File: config.mk
export PLATFORM = ihp-sg13g2
export DESIGN_NAME = inject_scheduler_flat
export DESIGN_NICKNAME = d
export VERILOG_FILES = /design/src/rtl/inject_pkg.sv /design/src/rtl/inject_scheduler_if.sv /design/src/rtl/inject_fifo.sv /design/src/rtl/inject_scheduler.sv /design/src/flat_wrapper.sv
export SDC_FILE = /design/constraint.sdc
export NUM_CORES = 1
export LEC_CHECK = 0
export BUFFER_PORTS_ARGS = -buffer_cell sg13g2_buf_4
export CORE_MARGIN = 35
export CORE_UTILIZATION = 26
export DETAILED_ROUTE_END_ITERATION = 10
export HOLD_SLACK_MARGIN = 0.03
export PLACE_DENSITY = 0.55
export SLEW_MARGIN = 40
export SYNTH_ARGS = -nofsm -noshare
export SYNTH_HDL_FRONTEND = slang
export SYNTH_SLANG_ARGS = --single-unit
File: constraint.sdc
create_clock -name clk -period 1.15 [get_ports clk]
set_input_delay 0.0575 -clock clk [delete_from_list [all_inputs] [get_ports clk]]
set_output_delay 0.0575 -clock clk [all_outputs]
set_load 0.05 [all_outputs]
File: src/rtl/inject_pkg.sv
// Shared definitions for the local-injection scheduler.
// Holds the address field widths, link bit positions in link_busy/inj_slot,
// the one-hot route encodings presented on inj_dir, and the FSM state type.
package inject_pkg;

  localparam int ROW_W = 3;
  localparam int COL_W = 3;
  localparam int AD_W  = ROW_W + COL_W;

  // Bit positions within link_busy / inj_slot
  localparam int LINK_E = 0;
  localparam int LINK_W = 1;
  localparam int LINK_N = 2;
  localparam int LINK_S = 3;

  // One-hot route encodings for inj_dir
  localparam logic [4:0] DIR_EAST  = 5'b00001;
  localparam logic [4:0] DIR_WEST  = 5'b00010;
  localparam logic [4:0] DIR_NORTH = 5'b00100;
  localparam logic [4:0] DIR_SOUTH = 5'b01000;
  localparam logic [4:0] DIR_LOCAL = 5'b10000;

  typedef enum logic [1:0] {
    ST_IDLE    = 2'd0,
    ST_WAIT    = 2'd1,
    ST_STARVED = 2'd2
  } state_t;

endpackage

File: src/rtl/inject_scheduler_if.sv
// Bundle of node-side and router-side signals of the injection scheduler.
//   master : node/router side (drives local_valid, local_ad, link_busy)
//   slave  : the scheduler (drives local_ready and all inj_* outputs,
//            starve and occupancy)
interface inject_scheduler_if #(
  parameter int DEPTH = 4
);
  import inject_pkg::*;

  localparam int OCC_W = $clog2(DEPTH) + 1;

  logic              local_valid;
  logic [AD_W-1:0]   local_ad;
  logic              local_ready;
  logic [3:0]        link_busy;
  logic              inj_valid;
  logic [3:0]        inj_slot;
  logic [AD_W-1:0]   inj_ad;
  logic [4:0]        inj_dir;
  logic              starve;
  logic [OCC_W-1:0]  occupancy;

  modport master (
    output local_valid, local_ad, link_busy,
    input  local_ready, inj_valid, inj_slot, inj_ad, inj_dir, starve, occupancy
  );

  modport slave (
    input  local_valid, local_ad, link_busy,
    output local_ready, inj_valid, inj_slot, inj_ad, inj_dir, starve, occupancy
  );

endinterface

File: src/rtl/inject_fifo.sv
// DEPTH x WIDTH synchronous FIFO holding locally offered flit addresses.
// Head entry is read combinationally so the scheduler can route it in the
// same cycle it decides to pop.
//   clk, rst : clock, asynchronous active-high reset
//   push/wdata : write at tail (ignored when full)
//   pop/rdata  : head data, advance head (ignored when empty)
//   full, empty, count : fill status (count is registered)
module inject_fifo #(
  parameter int DEPTH = 4,
  parameter int WIDTH = 6
) (
  input  logic                       clk,
  input  logic                       rst,
  input  logic                       push,
  input  logic [WIDTH-1:0]           wdata,
  input  logic                       pop,
  output logic [WIDTH-1:0]           rdata,
  output logic                       full,
  output logic                       empty,
  output logic [$clog2(DEPTH):0]     count
);

  localparam int AW = $clog2(DEPTH);

  logic [WIDTH-1:0] mem [DEPTH];
  logic [AW-1:0]    wr_ptr_q, rd_ptr_q;
  logic [AW:0]      count_q;
  logic             do_push, do_pop;

  assign full    = (count_q == (AW+1)'(DEPTH));
  assign empty   = (count_q == '0);
  assign count   = count_q;
  assign rdata   = mem[rd_ptr_q];
  assign do_push = push && !full;
  assign do_pop  = pop && !empty;

  // Storage is not reset; only pointers define validity.
  always_ff @(posedge clk) begin
    if (do_push) mem[wr_ptr_q] <= wdata;
  end

  // DEPTH is a power of two, so pointers wrap naturally.
  always_ff @(posedge clk or posedge rst) begin
    if (rst) begin
      wr_ptr_q <= '0;
      rd_ptr_q <= '0;
      count_q  <= '0;
    end else begin
      if (do_push) wr_ptr_q <= wr_ptr_q + 1'b1;
      if (do_pop)  rd_ptr_q <= rd_ptr_q + 1'b1;
      case ({do_push, do_pop})
        2'b10:   count_q <= count_q + 1'b1;
        2'b01:   count_q <= count_q - 1'b1;
        default: count_q <= count_q;
      endcase
    end
  end

endmodule

File: src/rtl/inject_scheduler.sv
// Local-injection controller for a bufferless mesh router.
// Queues flits from the local node and each cycle issues the head flit on
// the first free link (north, south, east, west), or ejects it locally if it
// is addressed to this router. Flags starvation when blocked too long.
//   clk, rst : clock, asynchronous active-high reset
//   bus      : inject_scheduler_if slave modport (node handshake, link
//              occupancy in, registered issue/starve/occupancy out)
module inject_scheduler
  import inject_pkg::*;
#(
  parameter int              DEPTH        = 4,
  parameter int              STARVE_LIMIT = 15,
  parameter logic [ROW_W-1:0] ROUTER_ROW  = 3'd4,
  parameter logic [COL_W-1:0] ROUTER_COL  = 3'd4
) (
  input  logic               clk,
  input  logic               rst,
  inject_scheduler_if.slave  bus
);

  localparam int         OCC_W = $clog2(DEPTH) + 1;
  localparam logic [7:0] LIMIT = 8'(STARVE_LIMIT);

  logic              full, empty, push, pop, eject;
  logic [AD_W-1:0]   head_ad;
  logic [OCC_W-1:0]  count;
  logic [ROW_W-1:0]  head_row;
  logic [COL_W-1:0]  head_col;
  logic [4:0]        head_dir;
  logic [3:0]        free_slot;

  state_t            state_q, state_d;
  logic [7:0]        blk_cnt_q, blk_cnt_d;
  logic              inj_valid_q, starve_q;
  logic [3:0]        inj_slot_q;
  logic [AD_W-1:0]   inj_ad_q;
  logic [4:0]        inj_dir_q;

  assign bus.local_ready = !rst && !full;
  assign push            = bus.local_valid && bus.local_ready;

  inject_fifo #(.DEPTH(DEPTH), .WIDTH(AD_W)) u_fifo (
    .clk   (clk),
    .rst   (rst),
    .push  (push),
    .wdata (bus.local_ad),
    .pop   (pop),
    .rdata (head_ad),
    .full  (full),
    .empty (empty),
    .count (count)
  );

  assign head_row = head_ad[AD_W-1:COL_W];
  assign head_col = head_ad[COL_W-1:0];

  // Productive direction of the head flit: column first, then row.
  always_comb begin
    head_dir = DIR_LOCAL;
    if (head_col > ROUTER_COL)      head_dir = DIR_EAST;
    else if (head_col < ROUTER_COL) head_dir = DIR_WEST;
    else if (head_row > ROUTER_ROW) head_dir = DIR_NORTH;
    else if (head_row < ROUTER_ROW) head_dir = DIR_SOUTH;
  end

  assign eject = (head_dir == DIR_LOCAL);

  // Fixed-priority free-link grant; slot need not match head_dir.
  always_comb begin
    free_slot = 4'b0000;
    if (!bus.link_busy[LINK_N])      free_slot[LINK_N] = 1'b1;
    else if (!bus.link_busy[LINK_S]) free_slot[LINK_S] = 1'b1;
    else if (!bus.link_busy[LINK_E]) free_slot[LINK_E] = 1'b1;
    else if (!bus.link_busy[LINK_W]) free_slot[LINK_W] = 1'b1;
  end

  assign pop = !empty && (eject || (free_slot != 4'b0000));

  // Next-state and blocked-cycle counter
  always_comb begin
    state_d   = state_q;
    blk_cnt_d = blk_cnt_q;
    case (state_q)
      ST_IDLE: begin
        blk_cnt_d = '0;
        if (push) state_d = ST_WAIT;
      end
      ST_WAIT, ST_STARVED: begin
        if (pop) begin
          blk_cnt_d = '0;
          // A concurrent push keeps the queue non-empty.
          state_d = (count == OCC_W'(1) && !push) ? ST_IDLE : ST_WAIT;
        end else if (state_q == ST_WAIT) begin
          if (blk_cnt_q < LIMIT) blk_cnt_d = blk_cnt_q + 8'd1;
          if (blk_cnt_d == LIMIT) state_d = ST_STARVED;
        end
      end
      default: begin
        state_d   = ST_IDLE;
        blk_cnt_d = '0;
      end
    endcase
  end

  always_ff @(posedge clk or posedge rst) begin
    if (rst) begin
      state_q     <= ST_IDLE;
      blk_cnt_q   <= '0;
      inj_valid_q <= 1'b0;
      inj_slot_q  <= '0;
      inj_ad_q    <= '0;
      inj_dir_q   <= '0;
      starve_q    <= 1'b0;
    end else begin
      state_q     <= state_d;
      blk_cnt_q   <= blk_cnt_d;
      inj_valid_q <= pop;
      inj_slot_q  <= (pop && !eject) ? free_slot : 4'b0000;
      inj_ad_q    <= pop ? head_ad : '0;
      inj_dir_q   <= pop ? head_dir : 5'b00000;
      starve_q    <= (state_d == ST_STARVED);
    end
  end

  assign bus.inj_valid = inj_valid_q;
  assign bus.inj_slot  = inj_slot_q;
  assign bus.inj_ad    = inj_ad_q;
  assign bus.inj_dir   = inj_dir_q;
  assign bus.starve    = starve_q;
  assign bus.occupancy = count;

endmodule

File: src/flat_wrapper.sv
// flat-port wrapper written by rule: the top's interface ports become plain ports
module inject_scheduler_flat import inject_pkg::*;
#(
  parameter int              DEPTH        = 4,
  parameter int              STARVE_LIMIT = 15,
  parameter logic [ROW_W-1:0] ROUTER_ROW  = 3'd4,
  parameter logic [COL_W-1:0] ROUTER_COL  = 3'd4
)
  (clk, rst, bus_local_valid, bus_local_ad, bus_link_busy, bus_local_ready, bus_inj_valid, bus_inj_slot, bus_inj_ad, bus_inj_dir, bus_starve, bus_occupancy);
  inject_scheduler_if #(.DEPTH(DEPTH)) bus_i ();
  input  logic clk;
  input  logic rst;
  input wire logic [$bits(bus_i.local_valid)-1:0] bus_local_valid;
  input wire logic [$bits(bus_i.local_ad)-1:0] bus_local_ad;
  input wire logic [$bits(bus_i.link_busy)-1:0] bus_link_busy;
  output wire logic [$bits(bus_i.local_ready)-1:0] bus_local_ready;
  output wire logic [$bits(bus_i.inj_valid)-1:0] bus_inj_valid;
  output wire logic [$bits(bus_i.inj_slot)-1:0] bus_inj_slot;
  output wire logic [$bits(bus_i.inj_ad)-1:0] bus_inj_ad;
  output wire logic [$bits(bus_i.inj_dir)-1:0] bus_inj_dir;
  output wire logic [$bits(bus_i.starve)-1:0] bus_starve;
  output wire logic [$bits(bus_i.occupancy)-1:0] bus_occupancy;
  assign bus_i.local_valid = bus_local_valid;
  assign bus_i.local_ad = bus_local_ad;
  assign bus_i.link_busy = bus_link_busy;
  assign bus_local_ready = bus_i.local_ready;
  assign bus_inj_valid = bus_i.inj_valid;
  assign bus_inj_slot = bus_i.inj_slot;
  assign bus_inj_ad = bus_i.inj_ad;
  assign bus_inj_dir = bus_i.inj_dir;
  assign bus_starve = bus_i.starve;
  assign bus_occupancy = bus_i.occupancy;
  inject_scheduler #(.DEPTH(DEPTH), .STARVE_LIMIT(STARVE_LIMIT), .ROUTER_ROW(ROUTER_ROW), .ROUTER_COL(ROUTER_COL)) u_core (.clk(clk), .rst(rst), .bus(bus_i));
endmodule
==> results of run 1 <==
cell usage in the layout, fill, tap and decap left out, types with 3 or more instances in the layout:
cell / netlist / routed
mux2_1: 25 / 25
nor2_2: 0 / 4
a21oi_2: 2 / 5
xnor2_1: 5 / 5
nand3_1: 4 / 4
nand4_1: 4 / 4
inv_1: 8 / 15
nand2_2: 0 / 3
a21oi_1: 7 / 4
nor4_1: 3 / 3
and2_1: 15 / 15
buf_2: 6 / 5
dlygate4sd3_1: 0 / 10
buf_4: 0 / 36
buf_8: 3 / 18
nand2_1: 11 / 8
tiehi: 1 / 24
mux4_1: 6 / 6
and4_1: 3 / 3
nor2b_1: 4 / 4
nand3b_1: 4 / 4
nor2_1: 10 / 6
o21ai_1: 5 / 5
buf_1: 0 / 36
dfrbpq_1: 57 / 54
nor3_1: 9 / 7
dfrbpq_2: 0 / 3
where the power goes:
part	switching [W]	total (W)	internal, W
Sequential	0.000292	0.00397	0.00368
Combinational	0.00105	0.00224	0.00118
Clock	0.000586	0.00165	0.00106
layer usage:
layer	track usage	part of all wire	wire [microns]
Metal5	0	0	0
Metal2	0.0644	0.50	4280
Metal4	0	0.00094	8
Metal3	0.0530	0.49	4190
flip-flops by register name (all words and copies together) (netlist names), 2 cells and up:
signal,cells
u_core.blk_cnt_q,8
u_core.u_fifo.wr_ptr_q,2
u_core.u_fifo.rd_ptr_q,2
u_core.u_fifo.count,3
u_core.bus.inj_slot,4
u_core.bus.inj_ad,6
u_core.bus.inj_dir,5
u_core.u_fifo.mem,24
layout make-up:
class                   count  share of cell area
flip-flops and latches     57               0.449
multi-input cells         131               0.282
repair buffers             88               0.165
clock buffers              17              0.0630
tie cells                  24              0.0280
inverters                   8             0.00700
clock inverters             7             0.00612
worst register-to-register path, stage delays in order (launching register included):
cell	delay (ns)
dfrbpq_2	0.26
mux4_1	0.28
nor4_2	0.17
a21o_2	0.16
and2_2	0.16
buf_4	0.14
a21oi_2	0.03
final timing paths:
kind	endpoint	depth (start not counted)
min reg2reg	u_core.blk_cnt_q[5]	1
max	u_core.blk_cnt_q[3]	6
min in group clk	u_core.u_fifo.wr_ptr_q[0]	4
min	u_core.bus.inj_slot[3]	2
max in group asynchronous	u_core.bus.inj_ad[1]	4
max reg2reg	u_core.blk_cnt_q[3]	6
stage by stage:
step                std cells  setup TNS [ns]
floorplan                 230           -4.97
global placement          296           -2.45
detailed placement        296           -3.42
CTS                       332           -3.38
global route              332           -5.39
finish                    332           -3.07
what timing repair did:
item | 4_1_cts | 5_1_grt
hold buffers | 10 | 0
endpoints found under the setup margin | 25 | 33
pin swaps | 3 | 2
resized for setup | 3 | 2
setup buffers | 2 | 1
endpoints found under the hold margin | 28 | 0
kinds of logic (layout without fill, tap and decap cells):
logic type      after synthesis  in the layout  share of synthesized area
buf+inv                      18            120                     0.0454
other cells                   1             24                    0.00154
compound gates               20             20                     0.0454
simple gates                 74             74                      0.152
mux                          31             31                      0.145
xor+xnor                      6              6                     0.0185
flops                        57             57                      0.593
Yosys cell counts:
cell,number
and4_1,3
tiehi,1
and2_2,1
mux4_1,6
buf_2,6
a21oi_2,2
nor2_1,10
or3_1,2
nand2_1,11
a21o_1,2
nor3_1,9
a221oi_1,1
nand4_1,4
mux2_1,25
o21ai_1,5
or2_1,1
a22oi_1,2
inv_1,8
and3_1,1
nand3b_1,4
a21o_2,1
buf_8,3
a21oi_1,7
nor2b_1,4
nor4_1,3
xnor2_1,5
and2_1,15
nand3_1,4
xor2_1,1
buf_16,1
dfrbpq_1,57
nor4_2,2
==> flow_metrics.env, run 1 <==
export IMPL_status="finished with violations"
export IMPL_violations="fanout limit, setup timing"
export IMPL_dp_slack_ns=-0.184
export IMPL_ff2ff_setup_slack_ns=-0.16
export IMPL_dieArea_sq_um=41900
export IMPL_clk_path_buf_depth=2
export IMPL_ios=34
export IMPL_final_setup_viol_count=25
export IMPL_area_delta_synth_final_pct=32.1
export IMPL_start_kind="flip-flop"
export IMPL_insertion_delay_ns=0.33
export IMPL_ys_ff_latch=57
export IMPL_maxCapViolCount=0
export IMPL_final_max_slew_viol_count=0
export IMPL_grt_pass1_wl_mm=13.4
export IMPL_slew_limit_headroom=0.880
export IMPL_final_area_sq_um=6230
export IMPL_drt_iter0_drc=43
export IMPL_n_tap_cell=0
export IMPL_cts_clk_slew_worst_paths_ns=0.03
export IMPL_yosysUniqueCellTypes=32
export IMPL_io_buffers=33
export IMPL_power_density_nw_per_um2=1260
export IMPL_fin_util=0.360
export IMPL_worst_ep_arrival_time_ns=1.52
export IMPL_numCtsBuffers=17
export IMPL_first_global_vias=2040
export IMPL_cts_sinks=57
export IMPL_rsz0062_at_grt="yes"
export IMPL_ir_worst_vdd_mv=12.9
export IMPL_drt_drc_violations_left=0
export IMPL_diodes=0
export IMPL_finalCriticalPeriod_ns=1.31
export IMPL_drive_above_1_share=0.241
export IMPL_initial_core_util=0.273
export IMPL_die_h_microns=205
export IMPL_worstHoldPathType="primary input to asynchronous set/reset pin"
export IMPL_grt_max_degree=17
export IMPL_crit_slowest_cell="mux4_1"
export IMPL_routed_via_density=5.42
export IMPL_netlist_area_sq_um=4710
export IMPL_nNetsFinal=340
export IMPL_die_w_microns=205
export IMPL_max_freq_mhz=764
export IMPL_grtUsageTotal=0.0291
export IMPL_required_ns=1.36
export IMPL_ys_warn_count=1
export IMPL_setup_slack_ns=-0.158
export IMPL_tightestPinTransition_ns=0.300
export IMPL_crit_chain="mux4_1 -> nor4_2 -> a21o_2 -> and2_2 -> buf_4 -> a21oi_2"
export IMPL_period_share=1.14
export IMPL_multiInputGateArea_sq_um=1750
export IMPL_hpwl_mm=6.57
export IMPL_seq_area_sq_um=2800
export IMPL_synth_cells=207
export IMPL_drt_wl_total_mm=8.48
export IMPL_cp_top_family="simple AND/OR/NAND/NOR gates"
export IMPL_nFillCells=1091
export IMPL_crit_start="u_core.u_fifo.rd_ptr_q[0]"
export IMPL_wl_per_cell_microns=25.5
export IMPL_synth_largest_area_cell="dfrbpq_1"
export IMPL_seq_area_frac_synth=0.593
export IMPL_hold_viol=0
export IMPL_r2r_start="u_core.u_fifo.rd_ptr_q[0]"
export IMPL_cts_root_buf="buf_4"
export IMPL_place_area_sq_um=5580
export IMPL_p_total_w=0.00786
export IMPL_yosysTopAreaCellShare=0.593
export IMPL_cts_tree="done"
export IMPL_rows=34
export IMPL_p_leak_nw=732
export IMPL_coreArea_sq_um=17300
export IMPL_h_tree_depth=4
export IMPL_dr_pass1_iters=4
export IMPL_ant_nets=0
export IMPL_finClkSkew_ns=0.00407
export IMPL_critical_path_peak_fanout=7
export IMPL_dr_total_vias=1800
export IMPL_drv_fanout=1
export IMPL_syn_area_per_cell_sq_um=22.8
export IMPL_path_buf_inv=1
export IMPL_antenna_found_initial=0
export IMPL_whs_ns=0.0607
export IMPL_synth_area_top_cells="dfrbpq_1, mux2_1, mux4_1"
export IMPL_grt_overflow_total=0
export IMPL_max_stage_delay_ns=0.28
export IMPL_path_class="flip-flop to flip-flop"
export IMPL_gp_congestion=0.502
export IMPL_end_kind="flip-flop"
Note: power is estimated with default switching activity, not from simulation.
==> run 2: changes to the inputs <==
--- a/config.mk
+++ b/config.mk
@@ -14,4 +14,5 @@
 export SLEW_MARGIN = 40
 export SYNTH_ARGS = -nofsm -noshare
 export SYNTH_HDL_FRONTEND = slang
+export SYNTH_HIERARCHICAL = 1
 export SYNTH_SLANG_ARGS = --single-unit
==> flow_metrics.env, run 2 <==
export IMPL_wl_metal4_microns=43
export IMPL_slew_limit_headroom=0.920
export IMPL_cts_tree="done"
export IMPL_ant_nets=0
export IMPL_ios=34
export IMPL_power_density_nw_per_um2=1310
export IMPL_die_w_microns=204
export IMPL_initial_core_util=0.271
export IMPL_yosysTopAreaCellShare=0.601
export IMPL_layout_commonest_cell="buf_1"
export IMPL_synth_cells=207
export IMPL_ir_worst_vdd_mv=14.2
export IMPL_hpwl_mm=6.70
export IMPL_power_frac_seq=0.472
export IMPL_h_tree_depth=4
export IMPL_critical_path_peak_fanout=8
export IMPL_internal_power_w=0.00634
export IMPL_largest_register="u_core/u_fifo/mem"
export IMPL_dr_pass1_iters=4
export IMPL_synth_commonest_cells="dfrbpq_1, mux2_1, and2_1"
export IMPL_cts_clk_slew_worst_paths_ns=0.03
export IMPL_grt_overflow_total=0
export IMPL_dr_total_vias=1844
export IMPL_status="finished with violations"
export IMPL_grtUsageTotal=0.0294
export IMPL_max_stage_delay_ns=0.23
export IMPL_ff2ff_setup_slack_ns=-0.26
export IMPL_end_kind="flip-flop"
export IMPL_nFillCells=1075
export IMPL_drt_iter0_drc=71
export IMPL_hold_viol=0
export IMPL_clk_path_buf_depth=2
export IMPL_area_delta_synth_final_pct=40.6
export IMPL_coreArea_sq_um=17100
export IMPL_finClkSkew_ns=0.00653
export IMPL_layout_common_cells="buf_1, dfrbpq_1, buf_4, mux2_1, tiehi"
export IMPL_wl_metal2_mm=5.27
export IMPL_routed_via_density=5.07
export IMPL_required_ns=1.35
export IMPL_whs_ns=0.0786
export IMPL_drv_fanout=1
export IMPL_final_max_slew_viol_count=0
export IMPL_clkPwrFrac=0.203
export IMPL_wl_per_cell_microns=24.4
export IMPL_nNetsFinal=364
export IMPL_gp_congestion=0.472
export IMPL_multiInputGateArea_sq_um=1790
export IMPL_n_tap_cell=0
export IMPL_start_kind="flip-flop"
export IMPL_maxCapViolCount=0
export IMPL_numCtsBuffers=17
export IMPL_crit_slowest_cell="mux4_1"
export IMPL_drt_drc_violations_left=0
export IMPL_syn_area_per_cell_sq_um=22.4
export IMPL_first_global_vias=1990
export IMPL_final_setup_viol_count=19
export IMPL_insertion_delay_ns=0.33
export IMPL_tns_ns=-2.91
export IMPL_finalCriticalPeriod_ns=1.41
export IMPL_ys_ff_latch=57
export IMPL_rows=34
export IMPL_grt_pass1_wl_mm=13.6
export IMPL_place_area_sq_um=5760
export IMPL_period_share=1.23
export IMPL_crit_chain="buf_8 -> mux4_1 -> or4_1 -> or2_1 -> nand2_2 -> nor2b_2 -> and2_2 -> o21ai_1 -> nor2b_1"
export IMPL_largest_reg_flops=24
export IMPL_sw_frac_of_total=0.262
export IMPL_placedCellCount=314
export IMPL_instances_no_fill=364
export IMPL_die_h_microns=204
export IMPL_pwr_share_comb=0.326
export IMPL_setup_slack_ns=-0.259
export IMPL_cts_root_buf="buf_4"
export IMPL_synth_largest_area_cell="dfrbpq_1"
export IMPL_violations="fanout limit, setup timing"
export IMPL_tightestPinTransition_ns=0.202
export IMPL_routed_wl_metal3_mm=3.58
export IMPL_p_sw_w=0.00225
export IMPL_io_buffers=33
export IMPL_dp_slack_ns=-0.306
export IMPL_antenna_found_initial=0
export IMPL_final_area_sq_um=6530
export IMPL_drt_wl_total_mm=8.89
export IMPL_cp_top_family="simple AND/OR/NAND/NOR gates"
export IMPL_ys_warn_count=5
export IMPL_path_buf_inv=1
export IMPL_dieArea_sq_um=41500
export IMPL_p_leak_nw=708
export IMPL_drive_above_1_share=0.236
export IMPL_synth_most_common_cell="dfrbpq_1"
export IMPL_seq_area_sq_um=2800
export IMPL_worstHoldPathType="primary input to asynchronous set/reset pin"
export IMPL_worst_ep_arrival_time_ns=1.61
export IMPL_max_freq_mhz=710
export IMPL_netlist_area_sq_um=4650
export IMPL_path_class="flip-flop to flip-flop"
export IMPL_grt_max_degree=17
export IMPL_cts_sinks=57
export IMPL_synth_area_top_cells="dfrbpq_1, mux2_1, mux4_1"
export IMPL_rsz0062_at_grt="yes"
export IMPL_diodes=0
export IMPL_synth_ff_type="dfrbpq_1"
export IMPL_yosysUniqueCellTypes=30
export IMPL_seq_area_frac_synth=0.601
run 2: layer usage:
metal / track usage / vias up / part of all wire
Metal5: 0 / - / 0
Metal4: 0 / 0 / 0.0048
Metal3: 0.0460 / 12 / 0.40
Metal2: 0.0746 / 770 / 0.59
Metal1: - / 1062 / -
run 2: final cells by class:
cell class                      count  share of cell area
Multi-Input combinational cell    134               0.274
Clock buffer                       25              0.0689
Tie cell                           24              0.0267
Inverter                           11              0.0117
Clock inverter                      7             0.00583
Timing Repair Buffer              106               0.184
Sequential cell                    57               0.428
run 2: path summary, 6_finish.rpt:
path	cells past startpoint	endpoint	start
min in group clk	5	u_core/state_q[0]	rst
hold reg to reg	1	u_core/blk_cnt_q[7]	u_core/blk_cnt_q[7]
max in group asynchronous	3	u_core/bus.inj_slot[0]	rst
setup reg to reg	9	u_core/u_fifo/count[1]	u_core/u_fifo/rd_ptr_q[0]
setup / recovery	9	u_core/u_fifo/count[1]	u_core/u_fifo/rd_ptr_q[0]
hold / removal	2	u_core/state_q[0]	rst
run 2: cells by family (layout without fill, tap and decap cells):
kind of cell / count (synthesis) / after routing / share of synthesized area
XOR/XNOR: 5 / 5 / 0.0156
AO/OA/AOI/OAI: 12 / 12 / 0.0262
flip-flops: 57 / 57 / 0.601
other: 1 / 24 / 0.00156
AND/OR/NAND/NOR: 86 / 86 / 0.185
multiplexers: 31 / 31 / 0.147
buffers and inverters: 15 / 149 / 0.0234
run 2: through the flow:
step,util,power (W)
global placement,0.336,0.00675
detailed placement,0.336,0.00678
floorplan,-,0.00578
global route,0.381,0.00905
finish,0.381,0.00859
CTS,0.377,0.00866
run 2: what timing repair did:
action	CTS	global route
cloned	0	0
hold buffers	10	0
hold endpoints to repair	29	0
gates resized for setup	9	9
setup buffers	5	7
pin swaps	6	11
setup endpoints to repair	23	44
run 2: power groups by stage:
stage	combinational [W]	clock [W]	sequential (W)
2_1_floorplan	0.00144	0	0.00433
3_5_place_dp	0.00270	0	0.00408
3_3_place_gp	0.00268	0	0.00408
6_report	0.00280	0.00174	0.00405
4_1_cts	0.00281	0.00179	0.00407
5_1_grt	0.00305	0.00188	0.00412
run 2: worst reg2reg max path: cells and delay by family (launching register included):
family          cells  stage delay [ns]
flops               1             0.19
compound gates      1             0.09
mux                 1             0.23
simple gates        6             0.70
buf+inv             1             0.09
